===== config.mk =====
export PLATFORM = asap7
export DESIGN_NAME = icache_mem_arbiter
export DESIGN_NICKNAME = d
export VERILOG_FILES = /design/src/rtl/icache_arb_pkg.sv /design/src/rtl/icache_arb_pick.sv /design/src/rtl/icache_mem_arbiter.sv
export SDC_FILE = /design/constraint.sdc
export NUM_CORES = 1
export LEC_CHECK = 0
export ABC_CLOCK_PERIOD_IN_PS = 480
export BUFFER_PORTS_ARGS = -buffer_cell BUFx4_ASAP7_75t_R
export CAP_MARGIN = 40
export CORE_AREA = 1 1 13.3 13.5
export CORNER = TC
export DETAILED_ROUTE_END_ITERATION = 12
export DIE_AREA = 0 0 14.3 14.5
export HOLD_SLACK_MARGIN = 12.0
export PLACE_DENSITY = 0.82
export SYNTH_ARGS = -nofsm -noshare
export SYNTH_HDL_FRONTEND = slang
export SYNTH_HIERARCHICAL = 1
export SYNTH_MINIMUM_KEEP_SIZE = 0
export SYNTH_SLANG_ARGS = --single-unit

===== constraint.sdc =====
# times in ps, capacitances in fF
create_clock -name clock -period 480 [get_ports clock]
set_clock_uncertainty 5 [all_clocks]
set_input_delay 96 -clock clock [delete_from_list [all_inputs] [get_ports clock]]
set_output_delay 96 -clock clock [all_outputs]
set_load 1 [all_outputs]

===== src/rtl/icache_arb_pkg.sv =====
// Shared types and constants for the i-cache memory arbiter.
package icache_arb_pkg;

  typedef enum logic [1:0] {
    IDLE = 2'd0,
    BUSY = 2'd1,
    DONE = 2'd2
  } arb_state_t;

  localparam int LINE_BEATS = 16;
  localparam int LINE_BYTES = 16;

  // Beat index on which the memory is expected to release its busywait.
  localparam logic [3:0] LAST_BEAT = 4'(LINE_BEATS - 1);

endpackage


===== src/rtl/icache_arb_pick.sv =====
// Combinational winner select; round-robin from ptr when ICACHE_ARB_RR_EN is
// defined, otherwise fixed priority with index 0 highest.
module icache_arb_pick
  import icache_arb_pkg::*;
#(
  parameter int NUM_REQ = 4,
  parameter int ID_W    = $clog2(NUM_REQ)
) (
  input  logic [NUM_REQ-1:0] req,
  input  logic [ID_W-1:0]    ptr,
  output logic               valid,
  output logic [ID_W-1:0]    winner
);

  logic [NUM_REQ-1:0] cand;

`ifdef ICACHE_ARB_RR_EN
  // Requests at or above the pointer take precedence; wrap to the full vector otherwise.
  logic [NUM_REQ-1:0] upper;

  genvar gi;
  generate
    for (gi = 0; gi < NUM_REQ; gi++) begin : g_upper
      assign upper[gi] = req[gi] && (gi >= int'(ptr));
    end
  endgenerate

  assign cand = (|upper) ? upper : req;
`else
  logic unused_ptr;
  assign unused_ptr = ^ptr;
  assign cand       = req;
`endif

  assign valid = |req;

  always_comb begin
    winner = '0;
    for (int i = NUM_REQ - 1; i >= 0; i--) begin
      if (cand[i]) winner = ID_W'(i);
    end
  end

endmodule


===== src/rtl/icache_mem_arbiter.sv =====
// Shares one byte-serial instruction memory among NUM_REQ i-caches, one 16-beat
// line fill at a time. Define ICACHE_ARB_RR_EN for round-robin arbitration.
module icache_mem_arbiter
  import icache_arb_pkg::*;
#(
  parameter int NUM_REQ = 4,
  parameter int ADDR_W  = 28,
  parameter int LINE_W  = 128
) (
  input  logic                        clock,
  input  logic                        reset,
  input  logic [NUM_REQ-1:0]          req_read,
  input  logic [NUM_REQ*ADDR_W-1:0]   req_address,
  output logic [LINE_W-1:0]           req_readdata,
  output logic [NUM_REQ-1:0]          req_busywait,
  output logic                        mem_read,
  output logic [ADDR_W-1:0]           mem_address,
  input  logic [LINE_W-1:0]           mem_readdata,
  input  logic                        mem_busywait,
  output logic [$clog2(NUM_REQ)-1:0]  grant_id,
  output logic                        sync_err
);

  localparam int ID_W = $clog2(NUM_REQ);

  arb_state_t        state;
  arb_state_t        state_next;
  logic [ADDR_W-1:0] addr;
  logic [3:0]        beat;
  logic              any_req;
  logic [ID_W-1:0]   winner;
  logic [ID_W-1:0]   ptr;
  logic              grant;
  logic [ADDR_W-1:0] slot_addr [NUM_REQ];

  genvar gi;
  generate
    for (gi = 0; gi < NUM_REQ; gi++) begin : g_slot
      assign slot_addr[gi]    = req_address[gi*ADDR_W +: ADDR_W];
      assign req_busywait[gi] = req_read[gi] && !(state == DONE && int'(grant_id) == gi);
    end
  endgenerate

  icache_arb_pick #(
    .NUM_REQ (NUM_REQ),
    .ID_W    (ID_W)
  ) u_pick (
    .req    (req_read),
    .ptr    (ptr),
    .valid  (any_req),
    .winner (winner)
  );

  assign grant = (state == IDLE) && any_req;

`ifdef ICACHE_ARB_RR_EN
  logic [ID_W-1:0] rr_ptr;

  // Next search starts just past the cache that was granted.
  always_ff @(posedge clock or posedge reset) begin
    if (reset) begin
      rr_ptr <= '0;
    end else if (grant) begin
      rr_ptr <= (int'(winner) == NUM_REQ - 1) ? '0 : winner + 1'b1;
    end
  end

  assign ptr = rr_ptr;
`else
  assign ptr = '0;
`endif

  always_ff @(posedge clock or posedge reset) begin
    if (reset) state <= IDLE;
    else       state <= state_next;
  end

  always_comb begin
    state_next = state;
    unique case (state)
      IDLE:    if (any_req) state_next = BUSY;
      BUSY:    if (!mem_busywait) state_next = DONE;
      DONE:    state_next = IDLE;
      default: state_next = IDLE;
    endcase
  end

  always_comb begin
    mem_read = (state == BUSY);
  end

  // The beat counter is never cleared on a new fill: it mirrors the memory's own
  // counter, which only restarts on the shared reset.
  always_ff @(posedge clock or posedge reset) begin
    if (reset) begin
      grant_id <= '0;
      addr     <= '0;
      beat     <= '0;
      sync_err <= 1'b0;
    end else begin
      if (grant) begin
        grant_id <= winner;
        addr     <= slot_addr[winner];
      end
      if (state == BUSY) begin
        beat <= beat + 4'd1;
        if ((!mem_busywait && beat != LAST_BEAT) || (mem_busywait && beat == LAST_BEAT))
          sync_err <= 1'b1;
      end
    end
  end

  assign mem_address  = addr;
  assign req_readdata = mem_readdata;

endmodule


Word level (Yosys, flattened, before mapping):

Index checks and enable logic that the tools add are counted.
W data, S select, Z words.

* bits of input ports: 247
* bits in read-only memories: 0
* bits in latches: 0
* memories: 0
* output and inout port bits: 164
* register bits: 37
* bits in writable memories: 0

* div/mod/pow operators: 0
* order comparisons: 1
* eq/ne operators: 9
* mux-type cells: 10
* $add $sub $neg: 1
* shifts and indexed selects: 0
* bitwise logic cells: 1
* $mul: 0
* reductions and logical operators: 22

Operator list (number)
* $bmux W28 S2: 1
* $mux W28: 2
* $mux W2: 6
* $logic_and A1 B1 Y1: 11
* $eq A2 B2 Y1 const B: 3
* $logic_not A1 Y1: 5
* $add A4 B1 Y4 const B: 1
* $eq A2 B1 Y1 const B: 2
* $eq A4 B4 Y1 const B: 1
* $logic_not A2 Y1: 2
* $ne A2 B2 Y1 const B: 2
* $ne A4 B4 Y1 const B: 1
* $pmux W2 S2: 1
* $reduce_and A2 Y1: 2
* $reduce_or A4 Y1: 1
* $ge A3 B3 Y1 const B: 1
* $not A2 Y3: 1
* $logic_or A1 B1 Y1: 1

Longest topological paths before layout:

* depth after elaboration: 8
* mapped depth: 8
* gate-level depth less buffers: 6

By module:

Netlist, hierarchy kept.

Modules (own cells, without submodules)
* icache_mem_arbiter: times used 1, seq. area each 14.026 µm², cells an instance 390, area an instance 44.994 µm²
* icache_arb_pick: times used 1, seq. area each 0.000 µm², cells an instance 6, area an instance 0.554 µm²

Least setup slack after synthesis:

No wires, ideal clock.

* path kind: input-to-reg
* start point: in req_read[1]
* end point: reg addr[0] (netlist: mem_address[0])
* path buffers: 2
* arrival time: 272.6 ps
* path slack: 193.7 ps
* stages: 6
* required time: 466.4 ps
* cell sequence: OR4x2 NAND3x2 NOR2x1 BUFx2 BUFx6f AO221x2

* cells in the longest elaborated chain, start to end: 6

Ends and longest elaborated chain
* from (decl): RTL line icache_mem_arbiter.sv:12 `input logic [NUM_REQ-1:0] req_read,`
* $mux W2 (2 in series): RTL line icache_arb_pick.sv:40 `if (cand[i]) winner = ID_W'(i);`
* $not A2 Y3 (implied by the code): RTL line icache_mem_arbiter.sv:103 `addr <= slot_addr[winner];`
* $bmux W28 S2: RTL line icache_mem_arbiter.sv:103
* $mux W28 (implied by the code) (2 in series): RTL line icache_mem_arbiter.sv:103
* to (signal assigned): RTL line icache_mem_arbiter.sv:103
* to (decl): RTL line icache_mem_arbiter.sv:28 `logic [ADDR_W-1:0] addr;`

Parallel ways exist; a longest one is shown, timed or not. The select of a mux whose other input is x is not followed.
A chain may end at the register's enable or synchronous reset.

Worst setup path after layout:

* start point: reg state[0]
* end point: out req_busywait[1]

* cells in the longest elaborated chain, start to end: 4

Ends and longest elaborated chain
* from (decl): RTL line icache_mem_arbiter.sv:26 `arb_state_t state;`
* from (signal assigned): RTL line icache_mem_arbiter.sv:75 `else state <= state_next;`
* $eq A2 B2 Y1: RTL line icache_mem_arbiter.sv:40 `assign req_busywait[gi] = req_read[gi] && !(state == DONE && int'(grant_id) == gi);`
* $logic_and A1 B1 Y1: RTL line icache_mem_arbiter.sv:40
* $logic_not A1 Y1: RTL line icache_mem_arbiter.sv:40
* $logic_and A1 B1 Y1: RTL line icache_mem_arbiter.sv:40
* to (decl): RTL line icache_mem_arbiter.sv:15 `output logic [NUM_REQ-1:0] req_busywait,`

Every way passes these cells.

==> metrics.sh <==
YOSYSSEQAREASHARE=0.308
FINISH.NET_COUNT=693
SYNTH.FF_LATCH_COUNT=37
FLOORPLAN.INITIALDENSITY=0.299
POSTSYNTHCELLCOUNT=396
WORSTSETUPENDPOINTTYPE='output pin'
INTERNAL-POWER_mW=0.352
POWER.DENSITY_CELL_AREA_mW_PER_MM2=9290
CTSHTREEMAXLEVEL=2
SEQPWRFRAC=0.340
SYNTH_CELL_TYPE_COUNT=25
RRSETUPSLACK_PS=181
GRT_PASS1_WL_UM=1850
GRT_SETUP_UNREPAIRED='no'
HOLDBUFCOUNTCTS=0
GRT_USAGE=0.0710
FP.DIEH_UM=14.5
TIMING_WORST_SETUP_PATH_TYPE='reg2out'
NUMCLOCKSINKS=37
VIA_COUNT=3593
POST_SYNTH_MAIN_AREA_CONTRIBUTORS='DFFASRHQNx1, BUFx2, OA211x2'
POST_SYN_AREA_PER_CELL_UM2=0.115
PIN_COUNT_OF_THE_BIGGEST_NET_ENTERING_GLOBAL_ROUTING=58
CP.ARRIVAL_PS=264
FINALWORSTPATHREQUIREDPERIOD_PS=365
ANTENNADIODECOUNT=0
BOUNDARY_PINS=411
CORE_REGION_AREA_UM2=152
CLOCK.FMAX_GHz=2.74
NUMPORTBUFFERS=154
SYNTH_TOP_CELL_BY_AREA='DFFASRHQNx1'
FINAL_CORE_UTIL=0.364
POWER.SHARE.SWITCHING=0.316
DRT_ITER0_MARKERS=110
FINAL_LAYOUT_SIZE_SUFFIX_GT1_FRAC=0.640
SYNTH_TOP_CELLS_BY_COUNT='BUFx2, INVx1, DFFASRHQNx1'
STATUS='finished clean'
MAX-CAP-VIOLATIONS=0
FLOORPLAN_ROW_COUNT=46
ROUTEDWLPERCELL_UM=2.29
FINALHOLDVIOLCOUNT=0
VIAS_PER_CELL=6.67
P_COMB_FRAC=0.523
GPL_CONGESTION=0.588
SETUP_VIOL_COUNT_FINAL=0
WORST_SETUP_PATH_START_KIND='flop'
HOLDWS_PS=57.6
POST_SYNTHESIS_ASYNC_SET_OR_RESET_FLOP_SHARE=1.00
INSTANCES_NO_FILL=539
WORSTSKEWPAIRLATENCY_PS=57
CTS_SETUP_BUFFERS=0
WORST-SLEW-PIN-TRANSITION_PS=217
YS_DOMINANT_REG_CELL='DFFASRHQNx1'
DIE_WIDTH_UM=14.3
PLACE_INST=531
DIEAREA_UM2=207
NETLIST_AREA_UM2=45.5
CELL_WITH_THE_MOST_INSTANCES_AFTER_SYNTHESIS='BUFx2'
MIN-DELAY-PATH-CLASS='reg2reg'
CRITICAL_PATH.MAX_FANOUT=6
DETAIL_ROUTE.WIRELENGTH_UM=1230
TRITONCTS='done'
GRT-OVFL-TOTAL=0
POST-SYNTH-TOP-AREA-FRACTION=0.308
DPL.HPWL_UM=953
SLEW_HEADROOM=0.322
CLKTRANSATPATHREGS_PS=24
TIMING.FINAL.MAX_SLEW_VIOLATIONS=0
CTS_MAX_PATH_BUFS=2
NUMBER_OF_GLOBAL_ROUTE_VIAS_BEFORE_REPAIR=3654
MAX-VDD-IR-DROP_mV=1.93
MIN_PERIOD_OVER_PERIOD=0.760
CTS.ROOT.BUFFER_CELL='BUFx4'
LAYOUT-AREA-OVERHEAD-VS-SYNTH_PCT=21.7
TRITONCTS.NUM_BUFFERS=5
DRT.ANTENNA.VIOLATING_NETS=0
CELLLEAKAGEPOWER_nW=44.4
NUMBER_OF_CELLS_UPSIZED_OR_DOWNSIZED_AFTER_CTS=0
NETSWITCHINGPOWER_mW=0.163
FIN_SETUP_TNS_PS=0
DR.PASS1.ITERS=4
DRC=0
YOSYSWARNINGCOUNT=33
CRITPATHREQUIREDTIME_PS=379
CLK_NETWORK_PWR_SHARE=0.137
==> worst max-delay path, cell delays in order (launching register included) <==
cell and delay (ps):
DFFASRHQNx1 87, INVx1 29, OR3x1 38, OA21x2 26, BUFx4 26
==> cell type report <==
cell class	count	area [um^2]
tap	92	2.68
timing repair buffer	157	16.0
clock inverter	1	0.0875
tie	37	1.62
multi-input combinational	170	18.4
inverter	38	1.68
clock buffer	7	0.919
fill	724	96.8
sequential	37	14.0
==> registers in the layout, indices dropped and copies added (netlist names) <==
name and flops:
beat 4, grant_id 2, sync_err 1, mem_address 28, state 2
==> logic make-up after synthesis <==
| group | count (synthesis) | share of synthesized area |
|---|---|---|
| other | 2 | 0.00192 |
| AO/OA/AOI/OAI | 94 | 0.244 |
| AND/OR/NAND/NOR | 71 | 0.143 |
| buffers and inverters | 187 | 0.285 |
| flip-flops | 37 | 0.308 |
| XOR/XNOR | 5 | 0.0176 |
==> final timing paths <==
| check | from | endpoint | cells past startpoint |
|---|---|---|---|
| max reg2reg | state[1] | mem_address[26] | 3 |
| min in group asynchronous | reset | mem_address[25] | 2 |
| min reg2reg | grant_id[1] | grant_id[1] | 1 |
| max in group asynchronous | reset | state[0] | 3 |
| max | state[0] | req_busywait[1] | 4 |
| min | grant_id[1] | grant_id[1] | 1 |
==> cells in the final DEF (no fill, tap or decap), types with 6 or more instances in the layout <==
master,instances
AO221x2,20
INVx1,37
OA21x2,6
AO221x1,8
AND2x2,29
TIEHIx1,37
BUFx4,159
OR2x2,29
OA211x2,28
AO21x1,30
DFFASRHQNx1,37
==> power groups by stage <==
stage               combinational, mW  sequential [mW]  clock (mW)
floorplan                       0.189            0.173           0
global placement                0.268            0.177           0
detailed placement              0.271            0.178           0
CTS                             0.272            0.175      0.0733
global route                    0.283            0.178      0.0765
finish                          0.269            0.175      0.0707
==> metal layers <==
metal | vias up | wire length (um) | global-route usage
M4 | 218 | 167 | 0.0436
M3 | 316 | 483 | 0.122
M5 | 96 | 131 | 0.0385
M2 | 1707 | 389 | 0.127
M1 | 1254 | - | -
M6 | 2 | 60 | 0.0369
M7 | - | 0 | 0
==> stage by stage <==
step	worst slack (ps)	instance area, um^2	power [mW]
6_report	115	55.4	0.515
5_1_grt	103	55.4	0.538
4_1_cts	113	55.4	0.520
3_5_place_dp	112	54.4	0.449
3_3_place_gp	116	54.4	0.445
2_1_floorplan	194	47.1	0.363
No activity file was read; power rests on OpenSTA's default activity.
